## src/rtl/demux_pkg.sv

```systemverilog
// Shared definitions for the 1-to-2 stream demultiplexer: channel indices and
// the occupancy-counter width helper.
package demux_pkg;

  localparam logic CH0 = 1'b0;
  localparam logic CH1 = 1'b1;

  // Occupancy must represent 0..DEPTH inclusive, hence one bit beyond the pointer width.
  function automatic int level_w(input int depth);
    return $clog2(depth) + 1;
  endfunction

endpackage

```

## src/rtl/chan_fifo.sv

```systemverilog
// Per-channel synchronous FIFO: a push is visible at the head one cycle later;
// push is dropped when full and pop is ignored when empty (caller gates on full/empty).
module chan_fifo
  import demux_pkg::*;
#(
  parameter int WIDTH = 1,
  parameter int DEPTH = 2
) (
  input  logic                      clk,
  input  logic                      rst_n,
  input  logic                      push_i,
  input  logic [WIDTH-1:0]          push_data_i,
  input  logic                      pop_i,
  output logic [WIDTH-1:0]          data_o,
  output logic [level_w(DEPTH)-1:0] level_o,
  output logic                      full_o,
  output logic                      empty_o
);

  localparam int PW = $clog2(DEPTH);
  localparam int LW = level_w(DEPTH);

  logic [WIDTH-1:0] mem_q [DEPTH];
  logic [PW-1:0]    wptr_q, rptr_q;
  logic [LW-1:0]    level_q, level_d;
  logic             do_push, do_pop;

  assign full_o  = (level_q == LW'(DEPTH));
  assign empty_o = (level_q == '0);
  assign do_push = push_i & ~full_o;
  assign do_pop  = pop_i & ~empty_o;
  assign data_o  = mem_q[rptr_q];
  assign level_o = level_q;

  always_comb begin
    level_d = level_q;
    if (do_push && !do_pop) level_d = level_q + LW'(1);
    else if (!do_push && do_pop) level_d = level_q - LW'(1);
  end

  // Pointers are exactly log2(DEPTH) bits, so wrap-around is free.
  always_ff @(posedge clk or negedge rst_n) begin
    if (!rst_n) begin
      for (int i = 0; i < DEPTH; i++) mem_q[i] <= '0;
      wptr_q  <= '0;
      rptr_q  <= '0;
      level_q <= '0;
    end else begin
      if (do_push) begin
        mem_q[wptr_q] <= push_data_i;
        wptr_q        <= wptr_q + PW'(1);
      end
      if (do_pop) rptr_q <= rptr_q + PW'(1);
      level_q <= level_d;
    end
  end

endmodule

```

## src/rtl/demux12_stream.sv

```systemverilog
// Streaming 1-to-2 demux routing by select bit or alternating pointer into two FIFOs.
// Latency 1 cycle; in_ready drops while the current target channel is full (no pass-through).
module demux12_stream
  import demux_pkg::*;
#(
  parameter int WIDTH = 1,
  parameter int DEPTH = 2
) (
  input  logic                      clk,
  input  logic                      rst_n,
  input  logic                      in_valid,
  output logic                      in_ready,
  input  logic                      in_sel,
  input  logic [WIDTH-1:0]          in_data,
  input  logic                      alt_mode,
  input  logic                      sync,
  output logic                      y0_valid,
  input  logic                      y0_ready,
  output logic [WIDTH-1:0]          y0_data,
  output logic [level_w(DEPTH)-1:0] y0_level,
  output logic                      y1_valid,
  input  logic                      y1_ready,
  output logic [WIDTH-1:0]          y1_data,
  output logic [level_w(DEPTH)-1:0] y1_level
);

  logic tog_q, tog_d;
  logic tgt, accept;
  logic full0, full1, empty0, empty1;

  assign tgt      = alt_mode ? tog_q : in_sel;
  assign in_ready = (tgt == CH1) ? ~full1 : ~full0;
  assign accept   = in_valid & in_ready;
  assign y0_valid = ~empty0;
  assign y1_valid = ~empty1;

  // sync wins over the flip; the word accepted this cycle was already routed by the old tog.
  always_comb begin
    tog_d = tog_q;
    if (sync) tog_d = 1'b0;
    else if (accept && alt_mode) tog_d = ~tog_q;
  end

  always_ff @(posedge clk or negedge rst_n) begin
    if (!rst_n) tog_q <= 1'b0;
    else        tog_q <= tog_d;
  end

  chan_fifo #(.WIDTH(WIDTH), .DEPTH(DEPTH)) u_fifo0 (
    .clk        (clk),
    .rst_n      (rst_n),
    .push_i     (accept && (tgt == CH0)),
    .push_data_i(in_data),
    .pop_i      (y0_valid & y0_ready),
    .data_o     (y0_data),
    .level_o    (y0_level),
    .full_o     (full0),
    .empty_o    (empty0)
  );

  chan_fifo #(.WIDTH(WIDTH), .DEPTH(DEPTH)) u_fifo1 (
    .clk        (clk),
    .rst_n      (rst_n),
    .push_i     (accept && (tgt == CH1)),
    .push_data_i(in_data),
    .pop_i      (y1_valid & y1_ready),
    .data_o     (y1_data),
    .level_o    (y1_level),
    .full_o     (full1),
    .empty_o    (empty1)
  );

endmodule

```

## config.mk

```make
export PLATFORM = asap7
export DESIGN_NAME = demux12_stream
export DESIGN_NICKNAME = d
export VERILOG_FILES = /design/src/rtl/demux_pkg.sv /design/src/rtl/chan_fifo.sv /design/src/rtl/demux12_stream.sv
export SDC_FILE = /design/constraint.sdc
export NUM_CORES = 1
export LEC_CHECK = 0
export BUFFER_PORTS_ARGS = -buffer_cell BUFx2_ASAP7_75t_R
export CORE_UTILIZATION = 54
export CORNER = BC
export DETAILED_ROUTE_END_ITERATION = 8
export PLACE_DENSITY = 0.88
export SLEW_MARGIN = 0
export SYNTH_ARGS = -nofsm -noshare
export SYNTH_HDL_FRONTEND = slang
export SYNTH_SLANG_ARGS = --single-unit
```

## constraint.sdc

```tcl
# times in ps, capacitances in fF
create_clock -name clk -period 200 [get_ports clk]
set_input_delay 50 -clock clk [delete_from_list [all_inputs] [get_ports clk]]
set_output_delay 50 -clock clk [all_outputs]
set_load 5 [all_outputs]
```

## asap7_excerpts/config.mk

```make
# From asap7/config.mk (excerpt)
# A value set with ?= is a default, which the design's own settings replace.
export DONT_USE_CELLS          = *x1p*_ASAP7* *xp*_ASAP7*
export DONT_USE_CELLS          += SDF* ICG*
export MIN_ROUTING_LAYER       ?= M2
export MIN_CLK_ROUTING_LAYER   ?= M4
export MAX_ROUTING_LAYER       ?= M7
```

## asap7_excerpts/tech.lef

```lef
# From asap7/lef/asap7_tech_1x_201209.lef (excerpt)
LAYER M2
  TYPE ROUTING ;
  DIRECTION HORIZONTAL ;
  WIDTH 0.018 ;
  PITCH 0.045 0.036 ;
END M2
LAYER M3
  TYPE ROUTING ;
  DIRECTION VERTICAL ;
  PITCH 0.036 ;
  WIDTH 0.018 ;
END M3
LAYER M4
  TYPE ROUTING ;
  DIRECTION HORIZONTAL ;
  PITCH 0.048 ;
  WIDTH 0.024 ;
END M4
LAYER M5
  TYPE ROUTING ;
  DIRECTION VERTICAL ;
  PITCH 0.048 ;
  WIDTH 0.024 ;
END M5
LAYER M6
  TYPE ROUTING ;
  DIRECTION HORIZONTAL ;
  PITCH 0.064 ;
  WIDTH 0.032 ;
END M6
LAYER M7
  TYPE ROUTING ;
  DIRECTION VERTICAL ;
  PITCH 0.064 ;
  WIDTH 0.032 ;
  TYPE ROUTING ;
  DIRECTION VERTICAL ;
END M7
# From asap7/lef/asap7sc7p5t_28_R_1x_220121a.lef (excerpt)
SITE asap7sc7p5t
  CLASS CORE ;
  SIZE 0.054 BY 0.270 ;
END asap7sc7p5t
```

## asap7_excerpts/setRC.tcl

```tcl
# From asap7/setRC.tcl (excerpt)
# Resistance in kohm and capacitance in fF, per um of wire. Final timing uses extracted values instead.
set_layer_rc -layer M2 -resistance 4.62311E-02 -capacitance 1.84542E-01
set_layer_rc -layer M3 -resistance 3.63251E-02 -capacitance 1.53955E-01
set_layer_rc -layer M4 -resistance 2.03083E-02 -capacitance 1.89434E-01
set_layer_rc -layer M5 -resistance 1.93005E-02 -capacitance 1.71593E-01
set_layer_rc -layer M6 -resistance 1.18619E-02 -capacitance 1.76146E-01
set_layer_rc -layer M7 -resistance 1.25311E-02 -capacitance 1.47030E-01
set_wire_rc -signal -resistance 3.23151E-02 -capacitance 1.73323E-01
set_wire_rc -clock -resistance 5.13971E-02 -capacitance 1.44549E-01
```

## asap7_excerpts/cells.lib

```liberty
/* Parts of the Liberty data used for synthesis and timing (excerpt, values as in the source).
   Cells: for some kinds of gate, the type with the most instances after synthesis (run 1). Some
   cells of the worst setup path after synthesis (run 1) are included. Some of that path's arcs have
   their delay table, in full. Where several tables fit an arc's edges, the slowest sets its delay;
   tables that set no delay on this path are left out. Further tables are examples, with their first
   few index points only. All files have the units and conditions of the first. Other cells,
   attributes and tables are omitted. */
/* asap7/lib/NLDM/asap7sc7p5t_INVBUF_RVT_FF_nldm_220122.lib.gz */
library (asap7sc7p5t_INVBUF_RVT_FF_nldm_211120) {
  delay_model : table_lookup;
  capacitive_load_unit (1,ff);
  leakage_power_unit : "1pW";
  time_unit : "1ps";
  voltage_unit : "1V";
  nom_temperature : 0;
  nom_voltage : 0.77;
  operating_conditions (PVT_0P77V_0C) {
    process : 1;
    temperature : 0;
    voltage : 0.77;
  }
  cell (INVx1_ASAP7_75t_R) {
    area : 0.04374;
    leakage_power () {
      value : 32.6162;
    }
    pin (Y) {
      direction : output;
      function : "!A";
    }
    pin (A) {
      direction : input;
      capacitance : 0.683716;
      rise_capacitance : 0.683678;
      fall_capacitance : 0.683716;
    }
  }
}
/* asap7/lib/NLDM/asap7sc7p5t_OA_RVT_FF_nldm_211120.lib.gz */
library (asap7sc7p5t_OA_RVT_FF_nldm_211120) {
  lu_table_template (delay_template_7x7_x1) {
    variable_1 : input_net_transition;
    variable_2 : total_output_net_capacitance;
  }
  cell (OA21x2_ASAP7_75t_R) {
    area : 0.10206;
    leakage_power () {
      value : 118.393;
    }
    pin (Y) {
      direction : output;
      function : "(A1 * B) + (A2 * B)";
      timing () {
        related_pin : "B";
        timing_sense : positive_unate;
        timing_type : combinational;
        when : "(A1 * !A2)";
        cell_rise (delay_template_7x7_x1) {
          index_1 ("5, 10, 20, 40, 80, 160, 320");
          index_2 ("1.44, 2.88, 5.76, 11.52, 23.04, 46.08, 92.16");
          values ( \
            "16.2206, 18.7715, 23.1502, 31.1067, 46.4611, 76.8978, 137.659", \
            "17.1387, 19.688, 24.067, 32.0298, 47.3849, 77.8255, 138.587", \
            "18.9316, 21.4773, 25.8598, 33.8223, 49.1643, 79.6105, 140.368", \
            "21.713, 24.3251, 28.7729, 36.8195, 52.1936, 82.6403, 143.418", \
            "25.7161, 28.3808, 32.8934, 40.9589, 56.4464, 86.9932, 147.727", \
            "31.0501, 33.8855, 38.5195, 46.6284, 62.1785, 92.6434, 153.608", \
            "37.5161, 40.666, 45.6937, 54.1401, 69.7116, 100.244, 161.192" \
          );
        }
      }
    }
    pin (A1) {
      direction : input;
      capacitance : 0.618357;
      rise_capacitance : 0.61012;
      fall_capacitance : 0.618357;
    }
    pin (A2) {
      direction : input;
      capacitance : 0.64849;
      rise_capacitance : 0.64849;
      fall_capacitance : 0.648421;
    }
    pin (B) {
      direction : input;
      capacitance : 0.636321;
      rise_capacitance : 0.636321;
      fall_capacitance : 0.629252;
    }
  }
}
/* asap7/lib/NLDM/asap7sc7p5t_SIMPLE_RVT_FF_nldm_211120.lib.gz */
library (asap7sc7p5t_SIMPLE_RVT_FF_nldm_250407) {
  lu_table_template (delay_template_7x7) {
    variable_1 : input_net_transition;
    variable_2 : total_output_net_capacitance;
  }
  power_lut_template (power_template_7x7) {
    variable_1 : input_transition_time;
    variable_2 : total_output_net_capacitance;
  }
  cell (AND3x1_ASAP7_75t_R) {
    area : 0.08748;
    cell_leakage_power : 64.4823;
    leakage_power () {
      value : 64.4823;
    }
    pin (Y) {
      direction : output;
      function : "(A * B * C)";
    }
    pin (A) {
      direction : input;
      capacitance : 0.653322;
      rise_capacitance : 0.652422;
      fall_capacitance : 0.653322;
    }
    pin (B) {
      direction : input;
      capacitance : 0.612447;
      rise_capacitance : 0.612447;
      fall_capacitance : 0.601276;
    }
    pin (C) {
      direction : input;
      capacitance : 0.645417;
      rise_capacitance : 0.645417;
      fall_capacitance : 0.633478;
    }
  }
  cell (NAND2x1_ASAP7_75t_R) {
    area : 0.08748;
    cell_leakage_power : 73.0228;
    leakage_power () {
      value : 73.0228;
    }
    pin (Y) {
      direction : output;
      function : "(!A) + (!B)";
      timing () {
        related_pin : "B";
        timing_sense : negative_unate;
        timing_type : combinational;
        cell_rise (delay_template_7x7) {
          index_1 ("5, 10, 20, 40, 80, 160, 320");
          index_2 ("0.72, 1.44, 2.88, 5.76, 11.52, 23.04, 46.08");
          values ( \
            "6.22961, 8.31209, 12.2772, 19.9626, 35.14, 65.3641, 125.764", \
            "7.80387, 9.91639, 13.8902, 21.6295, 36.8554, 67.1283, 127.512", \
            "10.0462, 12.84, 17.2648, 25.0184, 40.2995, 70.6058, 131.058", \
            "13.3297, 16.99, 22.7989, 31.8865, 47.2529, 77.6117, 138.115", \
            "18.2496, 23.0692, 30.6842, 42.7136, 61.0688, 91.7357, 152.261", \
            "25.8527, 32.0535, 42.1948, 58.0262, 82.2779, 119.461, 180.477", \
            "38.1517, 46.3585, 59.5284, 80.5217, 112.785, 161.697, 236.168" \
          );
        }
      }
      internal_power () {
        related_pin : "B";
        rise_power (power_template_7x7) {
          index_1 ("5, 10, 20");
          index_2 ("0.72, 1.44");
          values ( \
            "0.258992, 0.283162", \
            "0.236216, 0.257186", \
            "0.228164, 0.240709" \
          );
        }
      }
    }
    pin (A) {
      direction : input;
      capacitance : 1.07898;
      rise_capacitance : 1.07898;
      fall_capacitance : 1.04531;
    }
    pin (B) {
      direction : input;
      capacitance : 1.08055;
      rise_capacitance : 1.07894;
      fall_capacitance : 1.08055;
    }
  }
}
/* asap7/lib/NLDM/asap7sc7p5t_SEQ_RVT_FF_nldm_220123.lib */
library (asap7sc7p5t_SEQ_RVT_FF_nldm_220123) {
  power_lut_template (passive_power_template_7x1) {
    variable_1 : input_transition_time;
  }
  cell (DFFASRHQNx1_ASAP7_75t_R) {
    area : 0.37908;
    leakage_power () {
      value : 190.671;
    }
    pin (QN) {
      direction : output;
      function : "IQN";
    }
    pin (CLK) {
      direction : input;
      capacitance : 0.503152;
      rise_capacitance : 0.503152;
      fall_capacitance : 0.502958;
      internal_power () {
        when : "(!D * !RESETN * !SETN * !QN)";
        rise_power (passive_power_template_7x1) {
          index_1 ("5, 10, 20");
          values ( \
            "0.3345, 0.32966, 0.324972" \
          );
        }
      }
    }
    pin (D) {
      direction : input;
      capacitance : 0.623429;
      rise_capacitance : 0.623429;
      fall_capacitance : 0.620511;
    }
    pin (RESETN) {
      direction : input;
      capacitance : 0.802909;
      rise_capacitance : 0.802909;
      fall_capacitance : 0.800303;
    }
    pin (SETN) {
      direction : input;
      capacitance : 1.16446;
      rise_capacitance : 1.16211;
      fall_capacitance : 1.16446;
    }
    ff (IQN,IQNN) {
      clear : "!SETN";
      clocked_on : "CLK";
      next_state : "!D";
      preset : "!RESETN";
    }
  }
}
```

; ---- Word level (Yosys, flattened, before mapping)
; Cells that the tools add are included.
[word_totals]
reg_bits = 13
inputBits = 9
output_inout_bits = 9
[classes]
add_sub_neg = 8
n_lt_le_gt_ge = 6
n_eq_ne = 2
muxes = 20
n_bitwise = 17
n_reduce_logical = 18
[op_table]
columns = cell, n
row1 = $mux 1, 12
row2 = $logic_and 1x1->1, 9
row3 = $ge 2x2->1 const B, 4
row4 = $mux 2, 4
row5 = $not 1->2, 4
row6 = $and 1x1->1, 7
row7 = $not 1->1, 6
row8 = $reduce_bool 2->1, 3
row9 = $add 1x1->1 const B, 4
row10 = $add 2x1->2 const B, 2
row11 = $bwmux 2, 2
row12 = $eq 2x2->1 const B, 2
row13 = $logic_not 1->1, 4
row14 = $logic_not 2->1, 2
row15 = $lt 2x1->1 const B, 2
row16 = $sub 2x1->2 const B, 2
row17 = $demux 1 s1, 2

; ---- Longest topological paths before layout
; Gate-level depths: netlist (run 1).
[depth]
word_depth = 10
mapped_depth = 6
mapped_depth_nobuf = 5

; ---- By module
; A second synthesis (run 1) with hierarchy kept.
[hier_totals]
hier_cells = 94
hier_area_um2 = 12.131
[by_module_without_submodules]
columns = module, instances, cells_per_inst, area_each_um2
row1 = chan_fifo, 2, 36, 5.030
row2 = demux12_stream, 1, 22, 2.070

; ---- Least setup slack after synthesis (run 1)
; OpenSTA, ideal clock, no wires.
[synth_path]
path_kind = input port to output port
startpoint = input alt_mode
endpoint = output in_ready
arrival_ps = 122.5
required_time_ps = 150.0
setup_slack_ps = 27.5
cell_stages = 5
path_buffers = 0
path_cell_list = INVx2 -> AND2x4 -> NOR2x1 -> NAND2x1 -> OA21x2
[synth_via]
elab_chain_len = 2
[synth_rtl]
columns = item, line
row1 = from (decl), demux12_stream.sv:15  ; input logic alt_mode,
row2 = $mux 1, demux12_stream.sv:31  ; assign tgt = alt_mode ? tog_q : in_sel;
row3 = $mux 1, demux12_stream.sv:32  ; assign in_ready = (tgt == CH1) ? ~full1 : ~full0;
row4 = to (decl), demux12_stream.sv:12  ; output logic in_ready,
; No other way between the ends.

; ---- Worst setup path after layout (run 1)
[layout_path]
startpoint = register tog_q
endpoint = output in_ready
[layout_via]
elab_chain_len = 2
[layout_rtl]
columns = item, line
row1 = from (decl), demux12_stream.sv:27  ; logic tog_q, tog_d;
row2 = from (signal assigned), demux12_stream.sv:46  ; else tog_q <= tog_d;
row3 = $mux 1, demux12_stream.sv:31
row4 = $mux 1, demux12_stream.sv:32
; No other way between the ends.

; ---- The excerpt's cells in the synthesized netlist (run 1)
[synth_cells_by_type]
columns = cell, n, area_um2
row1 = DFFASRHQNx1, 13, 4.928
row2 = NAND2x1, 9, 0.787
row3 = INVx1, 9, 0.394
row4 = OA21x2, 5, 0.510
row5 = AND3x1, 5, 0.437
row6 = types not in the excerpt (23), 40, 4.578
row7 = total, 81, 11.635

; ---- Slew, load and delay along the worst setup path after synthesis (run 1)
; OpenSTA, ideal clock, no wires.
[synth_launch]
path_kind = input port to output port
input_arrival_ps = 50.0
[synth_path_arcs]
columns = cell, pins, edges, input_slew_ps, load_cap_fF, cell_delay_ps
row1 = INVx2, A -> Y, fall -> rise, 0.0, 3.97, 6.6
row2 = AND2x4, B -> Y, rise -> rise, 12.2, 5.01, 17.9
row3 = NOR2x1, B -> Y, rise -> fall, 11.5, 3.47, 14.4
row4 = NAND2x1, B -> Y, fall -> rise, 23.9, 0.64, 10.3
row5 = OA21x2, B -> Y, rise -> rise, 11.4, 5.00, 23.2
[synth_capture]
arrival_ps = 122.5
required_time_ps = 150.0
setup_slack_ps = 27.5

==> metrics.md, run 1 <==
| Metric | Value |
|---|---|
| DIE AREA | `approximately 44 sq um` |
| Peak supply drop | `11.3 mV` |
| Fraction of registers with async set/reset | `1.00` |
| R2R Path End | `u_fifo1.level_o[1]$_DFFE_PN0P_` |
| Die width | `6.64 um` |
| CP max FO | `4` |
| Logic gate share of total power | `0.517` |
| CTS Buffer Depth | `2` |
| Worst EP arrival | `147 ps` |
| Row Count | `16` |
| Switching share of power | `0.397` |
| Drt pass-1 iters | `3` |
| DRC Markers | `0` |
| Iteration-0 DRC Markers | `23` |
| Final hold violations | `0` |
| Yosys reg bits | `13` |
| Initial Util | `0.587` |
| Internal Power | `0.306 mW` |
| Part of the power in the clock network | `0.116` |
| Routed WL | `just under 200 um` |
| Largest net degree at the start of global routing | `14` |
| Routed Antenna Nets | `0` |
| RSZ-0062 raised after global routing | `true` |
| CORE AREA | `19.8 sq um` |
| Reg2reg path depth | `5` |
| Synthesized instance count | `~80` |
| Element type at the critical path start | `flip-flop` |
| CP bufs+invs | `1` |
| Psw | `approximately 0.2 mW` |
| Clock insertion delay at the later pin of the skew report | `31 ps` |
| # hold bufs at CTS | `0` |
| Non-filler instance count after layout | `150` |
| Layout cell share with drive strength beyond 1 | `0.458` |
| First-pass GRT wire length | `approximately 330 um` |
| Clock Pin Slew Worst Setup and Hold Paths | `18 ps` |
| Via/cell ratio | `5.47` |
| GRT Resource Usage Total | `0.0615` |
| Root Driver | `BUFx2` |
| IO buf count | `17` |
| Max-Cap Viols | `0` |
| CP required | `150 ps` |
| Worst path slowest cell | `DFFASRHQNx1` |
| Reg-to-Reg Start | `tog_q$_DFFE_PN0P_` |
| Post-DP HPWL | `~160 um` |
| Ant diodes | `0` |
| Relative slew margins | `0.855` |
| Yosys cell types | `28` |
| Most used cell, CP | `NOR2x2` |
| CTS tree | `done` |
| Slew Viols, Final | `0` |
| Outcome | `finished clean` |
| R2r setup slk | `41 ps` |
| Vias in the first global route | `804` |
| Hold Crit Class | `in2async` |
| Pwr Density | `33,500 nW/um^2` |
| DR vias | `roughly 800` |
| Fin nets | `128` |
| Highest achievable clock rate | `roughly 5.1 GHz` |
| Die Height | `~6.6 um` |
| Mapped cell area | `11.6 sq um` |
| Commonest non-fill, non-tap cells in the layout | `BUFx2, DFFASRHQNx1, TIEHIx1, INVx1, NAND2x1` |
| Clock sink count | `13` |
| Final Core Density | `0.762` |
| Syn Area/Cell | `0.144 sq um` |
| Kind of end point of the critical path | `primary output` |
| Seq pwr share | `0.367` |
| Tot Pwr | `between 0.5 and 0.6 mW` |
| Num ports | `18` |
| Crit Path Class | `reg2out` |
| Setup TNS | `0 ps` |
| LEAKAGE | `8.27 nW` |
| Routed length per placed instance | `roughly 1.3 um` |
| GP Congestion | `~0.50` |
| CP max stage delay | `51 ps` |
| Num CTS Buffers | `3` |
| Final Setup Violations | `0` |
| Post-synthesis sequential area ratio | `0.424` |
| Delay-heaviest family, CP | `flip-flops` |
| Least-Margin Pin Slew | `about 46 ps` |
| Tmin final | `197 ps` |
| CP Cell Sequence | `NOR2x2, NOR2x2, NAND2x1, OA21x2, BUFx6f` |
| Most common cell after layout, fill and taps aside | `BUFx2` |
| Clk_skew | `1.96 ps` |
| Ys flop type | `DFFASRHQNx1` |
| Placed cells | `around 150` |
| Grt ovf | `0` |
| Synth warnings | `1` |
| Crit share post-route | `0.984` |
| H-tree lvl count | `1` |
| Synthesis-to-finish area growth | `29.8%` |
-- worst max path at each step --
stage                     slack, ps  cells past startpoint       end                      startpoint
after global routing             -3                      5  in_ready               tog_q$_DFFE_PN0P_
after global placement            5                      7  in_ready                        alt_mode
final                             3                      5  in_ready               tog_q$_DFFE_PN0P_
after detailed placement          4                      7  in_ready                        alt_mode
after CTS                       0.3                      5  in_ready  u_fifo0.level_o[1]$_DFFE_PN0P_
after floorplan                  28                      5  in_ready                        alt_mode
-- per-stage QoR --
stage,hold slack [ps],setup WS [ps],cell area (sq um)
after floorplan,33.1,27.5,12.2
after global placement,47.6,4.81,14.5
after detailed placement,47.6,3.70,14.5
after CTS,20.9,0.265,15.0
after global routing,20.8,-2.64,15.1
final,21.4,3.26,15.1
-- cells by family after synthesis --
kind of cell	after synthesis	share of synthesized area
XOR/XNOR	5	0.0689
AO/OA/AOI/OAI	17	0.155
flip-flops	13	0.424
AND/OR/NAND/NOR	32	0.282
other	1	0.00376
buffers and inverters	13	0.0664
-- cell usage after synthesis (all sizes together), types with 2 or more instances --
cell type | count | share of area
NAND2 | 10 | 0.080
OA21 | 5 | 0.044
XNOR2 | 4 | 0.055
OAI21 | 2 | 0.020
AND3 | 5 | 0.038
AND2 | 6 | 0.055
AO21 | 6 | 0.048
NOR2 | 4 | 0.035
OR3 | 3 | 0.023
INV | 12 | 0.054
DFFASRHQN | 13 | 0.42
-- power groups by stage --
stage                     logic, mW  registers, mW  clock network, mW
after floorplan               0.201          0.187                  0
after global placement        0.251          0.188                  0
after detailed placement      0.254          0.189                  0
after CTS                     0.260          0.186             0.0596
after global routing          0.271          0.189             0.0636
final                         0.262          0.186             0.0588
-- sequential cells by signal, indices dropped and copies added (netlist names) --
name             flops
tog_q                1
u_fifo0.wptr_q       1
u_fifo1.rptr_q       1
u_fifo1.wptr_q       1
u_fifo1.level_o      2
u_fifo1.mem_q        2
u_fifo0.rptr_q       1
u_fifo0.level_o      2
u_fifo0.mem_q        2
-- cell type report --
type                       instances  area [sq um]
multi-input combinational         54          6.01
sequential                        13          4.93
fill                             112          4.72
timing repair buffer              22          1.75
tap                               32         0.933
inverter                          12         0.627
tie                               13         0.569
clock buffer                       4         0.292
-- layer usage --
metal,routed length (um),track usage
M6,0,0
M2,65,0.119
M5,5,0.0231
M7,0,0
M4,22,0.0245
M3,106,0.134
-- worst register-to-register path: cells and delay by family (launching register included) --
family                 cells  stage delay, ps
AO/OA/AOI/OAI              2              52
buffers and inverters      1              19
AND/OR/NAND/NOR            2              26
flip-flops                 1              50
-- what timing repair did --
action,CTS,global route
resized for setup,2,3
pin swaps,0,0
setup buffers,1,0
setup endpoints to repair,1,1
Note: power is estimated with default switching activity, not from simulation.
==> run 2: changes to the inputs <==
--- a/config.mk
+++ b/config.mk
@@ -6,7 +6,9 @@
 export NUM_CORES = 1
 export LEC_CHECK = 0
 export BUFFER_PORTS_ARGS = -buffer_cell BUFx2_ASAP7_75t_R
-export CORE_UTILIZATION = 54
+export CELL_PAD_IN_SITES_DETAIL_PLACEMENT = 0
+export CELL_PAD_IN_SITES_GLOBAL_PLACEMENT = 1
+export CORE_UTILIZATION = 43
 export CORNER = BC
 export DETAILED_ROUTE_END_ITERATION = 8
 export PLACE_DENSITY = 0.88
==> metrics.md, run 2 (synthesis gave the netlist of run 1 again) <==
| Metric | Value |
|---|---|
| Slew Viols, Final | `0 (unchanged)` |
| Iteration-0 DRC Markers | `16 (was 23)` |
| Die Height | `7.20 um (was 6.64 um)` |
| Crit share post-route | `0.978 (was 0.984)` |
| M4 GRT Util | `0.0246 (was 0.0245)` |
| Peak supply drop | `11.9 mV (was 11.3 mV)` |
| Hold Crit Class | `in2async (unchanged)` |
| Vias in the first global route | `806 (was 804)` |
| CORE AREA | `24.9 sq um (was 19.8 sq um)` |
| Worst EP arrival | `146 ps (was 147 ps)` |
| Largest net degree at the start of global routing | `14 (unchanged)` |
| Element type at the critical path start | `flip-flop (unchanged)` |
| Drt pass-1 iters | `2 (was 3)` |
| Clock Pin Slew Worst Setup and Hold Paths | `17 ps (was 18 ps)` |
| Final hold violations | `0 (unchanged)` |
| Non-filler instance count after layout | `155 (was 150)` |
| Commonest non-fill, non-tap cells in the layout | `BUFx2, DFFASRHQNx1, TIEHIx1, INVx1, NAND2x1 (unchanged)` |
| LEAKAGE | `8.35 nW (was 8.27 nW)` |
| CTS tree | `done (unchanged)` |
| First-pass GRT wire length | `332 um (unchanged)` |
| CP max stage delay | `51 ps (about the same)` |
| Placed cells | `148 (was 145)` |
| DRC Markers | `0 (unchanged)` |
| Num CTS Buffers | `3 (unchanged)` |
| Root Driver | `BUFx2 (unchanged)` |
| Max-Cap Viols | `0 (unchanged)` |
| Pwr Density | `33,100 nW/um^2 (was 33,500 nW/um^2)` |
| Initial Util | `0.467 (was 0.587)` |
| CP required | `150 ps (about the same)` |
| Grt ovf | `0 (unchanged)` |
| RSZ-0062 raised after global routing | `false (was true)` |
| Most used cell, CP | `NOR2x2 (unchanged)` |
| Clock insertion delay at the later pin of the skew report | `30 ps (was 31 ps)` |
| Post-DP HPWL | `155 um (was 157 um)` |
| Delay-heaviest family, CP | `flip-flops (unchanged)` |
| Pre-CTS WS | `0.117 ps (was 3.70 ps)` |
| Via/cell ratio | `5.33 (was 5.47)` |
| Die width | `7.20 um (was 6.64 um)` |
| Busiest grt layer | `M3 (unchanged)` |
| Ant diodes | `0 (unchanged)` |
| Fin nets | `129 (was 128)` |
| CP max FO | `3 (was 4)` |
| Routed WL | `194 um (was 199 um)` |
| CTS Buffer Depth | `2 (unchanged)` |
| GP Congestion | `0.486 (was 0.503)` |
| DIE AREA | `51.9 sq um (was 44.1 sq um)` |
| Relative slew margins | `0.849 (was 0.855)` |
| Outcome | `finished clean (unchanged)` |
| Fillers | `139 (was 112)` |
| Most common cell after layout, fill and taps aside | `BUFx2 (unchanged)` |
| Worst path slowest cell | `DFFASRHQNx1 (unchanged)` |
| Routed length per placed instance | `1.25 um (was 1.33 um)` |
| H-tree lvl count | `1 (unchanged)` |
| GRT M2 Usage | `0.0975 (was 0.119)` |
| Kind of end point of the critical path | `primary output (unchanged)` |
| Row Count | `18 (was 16)` |
| Final Setup Violations | `0 (unchanged)` |
| DR vias | `826 (was 821)` |
| Least-Margin Pin Slew | `48.2 ps (was 46.4 ps)` |
| Highest achievable clock rate | `5.11 GHz (was 5.08 GHz)` |
| Layout cell share with drive strength beyond 1 | `0.462 (was 0.458)` |
| Tmin final | `196 ps (was 197 ps)` |
| IO buf count | `17 (unchanged)` |
| Final Core Density | `0.614 (was 0.762)` |
| Synthesis-to-finish area growth | `31.6% (was 29.8%)` |
| GRT Resource Usage Total | `0.0507 (was 0.0615)` |
| CP Cell Sequence | `NOR2x2, NOR2x2, NAND2x1, OA21x2, BUFx6f (unchanged)` |
| Clk_skew | `1.70 ps (was 1.96 ps)` |
| Setup TNS | `0 ps (unchanged)` |
| Crit Path Class | `reg2out (unchanged)` |
| Num ports | `18 (unchanged)` |
| Setup ws final | `4.44 ps (was 3.26 ps)` |
| Routed Antenna Nets | `0 (unchanged)` |
| Grt M3 use | `0.109 (was 0.134)` |
| Clock sink count | `13 (unchanged)` |
| CP bufs+invs | `1 (unchanged)` |
run 2: metal layers:
layer / wire [um] / vias to the layer above
M7: 0 / -
M6: 0 / 0
M5: 7 / 0
M4: 20 / 13
M3: 102 / 51
M2: 64 / 435
M1: - / 327
run 2: layout make-up:
cell class	count	area, sq um	share of cell area
repair buffers	23	1.84	0.120
multi-input cells	54	6.01	0.392
tie cells	13	0.569	0.0371
well taps	36	1.05	0.0686
inverters	12	0.627	0.0410
flip-flops and latches	13	4.93	0.322
clock buffers	4	0.292	0.0190
run 2: timing repair:
action	4_1_cts	5_1_grt
setup endpoints to repair	1	1
resized for setup	4	1
hold buffers	0	0
setup buffers	2	1
pin swaps	2	1
run 2: stage by stage:
stage | instance area, sq um | hold WS (ps) | power (mW)
final | 15.3 | 20.3 | 0.507
after CTS | 15.2 | 21.2 | 0.507
after floorplan | 12.2 | 33.1 | 0.388
after global placement | 14.6 | 47.8 | 0.438
after detailed placement | 14.6 | 48.8 | 0.442
after global routing | 15.3 | 20.3 | 0.524
run 2: power by group:
part | switching [mW] | internal (mW) | leakage [nW] | total (mW)
registers | 0.0392 | 0.146 | 1.49 | 0.186
clock network | 0.0316 | 0.0266 | 0.174 | 0.0582
logic | 0.128 | 0.135 | 6.69 | 0.263
run 2: final timing paths:
path                       cells past startpoint  slack (ps)                            from                             end
min reg2reg                                    2          48    u_fifo0.mem_q[0]$_DFFE_PN0P_    u_fifo0.mem_q[0]$_DFFE_PN0P_
min                                            1          20                           rst_n  u_fifo1.level_o[1]$_DFFE_PN0P_
max reg2reg                                    6          36  u_fifo0.level_o[1]$_DFFE_PN0P_    u_fifo0.mem_q[1]$_DFFE_PN0P_
max                                            5           4               tog_q$_DFFE_PN0P_                        in_ready
max in group asynchronous                      1         168                           rst_n      u_fifo1.rptr_q$_DFFE_PN0P_
min in group clk                               2          24                            sync               tog_q$_DFFE_PN0P_
==> run 3: changes to the inputs <==
--- a/config.mk
+++ b/config.mk
@@ -8,10 +8,10 @@
 export BUFFER_PORTS_ARGS = -buffer_cell BUFx2_ASAP7_75t_R
 export CELL_PAD_IN_SITES_DETAIL_PLACEMENT = 0
 export CELL_PAD_IN_SITES_GLOBAL_PLACEMENT = 1
-export CORE_UTILIZATION = 43
+export CORE_UTILIZATION = 39
 export CORNER = BC
 export DETAILED_ROUTE_END_ITERATION = 8
-export PLACE_DENSITY = 0.88
+export PLACE_DENSITY = 0.85
 export SLEW_MARGIN = 0
 export SYNTH_ARGS = -nofsm -noshare
 export SYNTH_HDL_FRONTEND = slang
==> constraint.sdc (replaced) <==
# times in ps, capacitances in fF
create_clock -name clk -period 166 [get_ports clk]
set_input_delay 41.5 -clock clk [delete_from_list [all_inputs] [get_ports clk]]
set_output_delay 41.5 -clock clk [all_outputs]
set_load 5 [all_outputs]
==> metrics.md, run 3 (synthesis gave the netlist of run 1 again) <==
| Metric | Value |
|---|---|
| Setup TNS | `-36.1 ps (was 0 ps)` |
| RSZ-0062 raised after global routing | `true (was false)` |
| GRT Resource Usage Total | `0.0470 (was 0.0507)` |
| Row Count | `19 (was 18)` |
| Routed Antenna Nets | `0 (unchanged)` |
| Outcome | `finished, violations left (was finished clean)` |
| Die width | `7.46 um (was 7.20 um)` |
| Placed cells | `153 (was 148)` |
| Setup ws final | `-21.7 ps (was 4.44 ps)` |
| Final Core Density | `0.603 (was 0.614)` |
| DRC Markers | `0 (unchanged)` |
| CORE AREA | `27.7 sq um (was 24.9 sq um)` |
| Element type at the critical path start | `flip-flop (unchanged)` |
| Fin nets | `137 (was 129)` |
| Peak supply drop | `18.9 mV (was 11.9 mV)` |
| Crit share post-route | `1.13` |
| Clk_skew | `1.99 ps (was 1.70 ps)` |
| Initial Util | `0.420 (was 0.467)` |
| Pwr Density | `42,500 nW/um^2 (was 33,100 nW/um^2)` |
| H-tree lvl count | `1 (unchanged)` |
| Num CTS Buffers | `3 (unchanged)` |
| M4 Routed Length | `17 um (was 20 um)` |
| Final Setup Violations | `4 (was 0)` |
| Num ports | `18 (unchanged)` |
| Grt ovf | `0 (unchanged)` |
| M3 wire len | `94 um (was 102 um)` |
| Via/cell ratio | `5.02 (was 5.33)` |
| Most common cell after layout, fill and taps aside | `BUFx3 (was BUFx2)` |
| Synthesis-to-finish area growth | `43.5% (was 31.6%)` |
| Crit Path Class | `reg2out (unchanged)` |
| Post-DP Area | `14.9 sq um (was 14.6 sq um)` |
| Slew Viols, Final | `0 (unchanged)` |
| Tmin final | `188 ps` |
| Die Height | `7.46 um (was 7.20 um)` |
| Root Driver | `BUFx2 (unchanged)` |
| Routed length per placed instance | `1.19 um (was 1.25 um)` |
| Post-DP HPWL | `155 um (about the same)` |
| Clock Pin Slew Worst Setup and Hold Paths | `18 ps (was 17 ps)` |
| LEAKAGE | `9.66 nW (was 8.35 nW)` |
| Violated checks | `setup timing` |
| Layout cell share with drive strength beyond 1 | `0.528 (was 0.462)` |
| GP Congestion | `0.474 (was 0.486)` |
| Final hold violations | `0 (unchanged)` |
| Least-Margin Pin Slew | `45.1 ps (was 48.2 ps)` |
| First-pass GRT wire length | `344 um (was 332 um)` |
| Routed WL | `196 um (was 194 um)` |
| Vias in the first global route | `792 (was 806)` |
| Clock insertion delay at the later pin of the skew report | `30 ps (about the same)` |
| Relative slew margins | `0.859 (was 0.849)` |
| CTS tree | `done (unchanged)` |
| Worst EP arrival | `146 ps (about the same)` |
| Drt pass-1 iters | `2 (unchanged)` |
| IO buf count | `17 (unchanged)` |
| Largest net degree at the start of global routing | `14 (unchanged)` |
| Commonest non-fill, non-tap cells in the layout | `BUFx3, BUFx2, DFFASRHQNx1, TIEHIx1 (was BUFx2, DFFASRHQNx1, TIEHIx1, INVx1, NAND2x1)` |
| CP max FO | `5 (was 3)` |
| DIE AREA | `55.7 sq um (was 51.9 sq um)` |
| Non-filler instance count after layout | `165 (was 155)` |
| Max-Cap Viols | `0 (unchanged)` |
| M2 WL | `78 um (was 64 um)` |
| Hold Crit Class | `in2async (unchanged)` |
| Kind of end point of the critical path | `primary output (unchanged)` |
| Ant diodes | `0 (unchanged)` |
| DR vias | `828 (was 826)` |
| Highest achievable clock rate | `5.33 GHz` |
| # hold bufs at CTS | `0 (unchanged)` |
| CTS Buffer Depth | `2 (unchanged)` |
| Clock sink count | `13 (unchanged)` |
| CP required | `125 ps (was 150 ps)` |
| Iteration-0 DRC Markers | `27 (was 16)` |
| Fin area | `16.7 sq um (was 15.3 sq um)` |
[run 3: changes by cell type in the layout (fill, tap and decap cells not counted)]
| cell | change |
|---|---|
| BUFx6f | +6 |
| INVx3 | +2 |
| INVx1 | -2 |
| NAND2x1 | -2 |
| BUFx3 | +9 |
| NAND2x2 | +2 |
| BUFx2 | -7 |
[run 3: cell type report]
type                       instances  area (sq um)
clock buffer                       4         0.292
fill                             166          11.0
inverter                          12         0.685
multi-input combinational         54          6.12
sequential                        13          4.93
tap                               38          1.11
tie                               13         0.569
timing repair buffer              31          2.99
[run 3: worst paths after layout]
path                                                start                           end  slack [ps]  cells after the start
setup / recovery           u_fifo1.level_o[1]$_DFFE_PN0P_                      in_ready         -22                      4
hold / removal                                      rst_n             tog_q$_DFFE_PN0P_          13                      1
setup reg to reg           u_fifo0.level_o[1]$_DFFE_PN0P_  u_fifo0.mem_q[1]$_DFFE_PN0P_           4                      6
hold reg to reg              u_fifo0.mem_q[0]$_DFFE_PN0P_  u_fifo0.mem_q[0]$_DFFE_PN0P_          48                      2
max in group asynchronous                           rst_n    u_fifo0.wptr_q$_DFFE_PN0P_         142                      1
min in group clk                                     sync             tog_q$_DFFE_PN0P_          15                      2
[run 3: critical path, cell delays in order, from the launching register on]
cell and delay, ps:
DFFASRHQNx1 56, INVx4 12, NAND2x2 14, OA21x2 19, BUFx6f 13
[run 3: metal layers]
layer / vias to the layer above / share of wire / GRT usage
M6: 0 / 0 / 0
M3: 34 / 0.48 / 0.0851
M7: - / 0 / 0
M5: 0 / 0.031 / 0.0200
M1: 342 / - / -
M2: 442 / 0.40 / 0.105
M4: 10 / 0.087 / 0.0225
[run 3: power by group]
| group | total (mW) | switching, mW | internal [mW] |
|---|---|---|---|
| clock network | 0.0702 | 0.0382 | 0.0321 |
| registers | 0.218 | 0.0418 | 0.176 |
| logic | 0.421 | 0.181 | 0.239 |
| total | 0.709 | 0.261 | 0.448 |
[run 3: repair_timing]
action,CTS,global route
setup endpoints to repair,6,7
pin swaps,3,2
setup buffers,6,2
gates resized for setup,23,7
[run 3: metrics by stage]
| step | setup WS [ps] | hold slack, ps | total power, mW |
|---|---|---|---|
| floorplan | 6.92 | 24.6 | 0.468 |
| global placement | -12.5 | 45.6 | 0.537 |
| detailed placement | -13.8 | 46.1 | 0.540 |
| CTS | -23.0 | 13.6 | 0.687 |
| global route | -26.5 | 12.6 | 0.733 |
| finish | -21.7 | 13.0 | 0.709 |
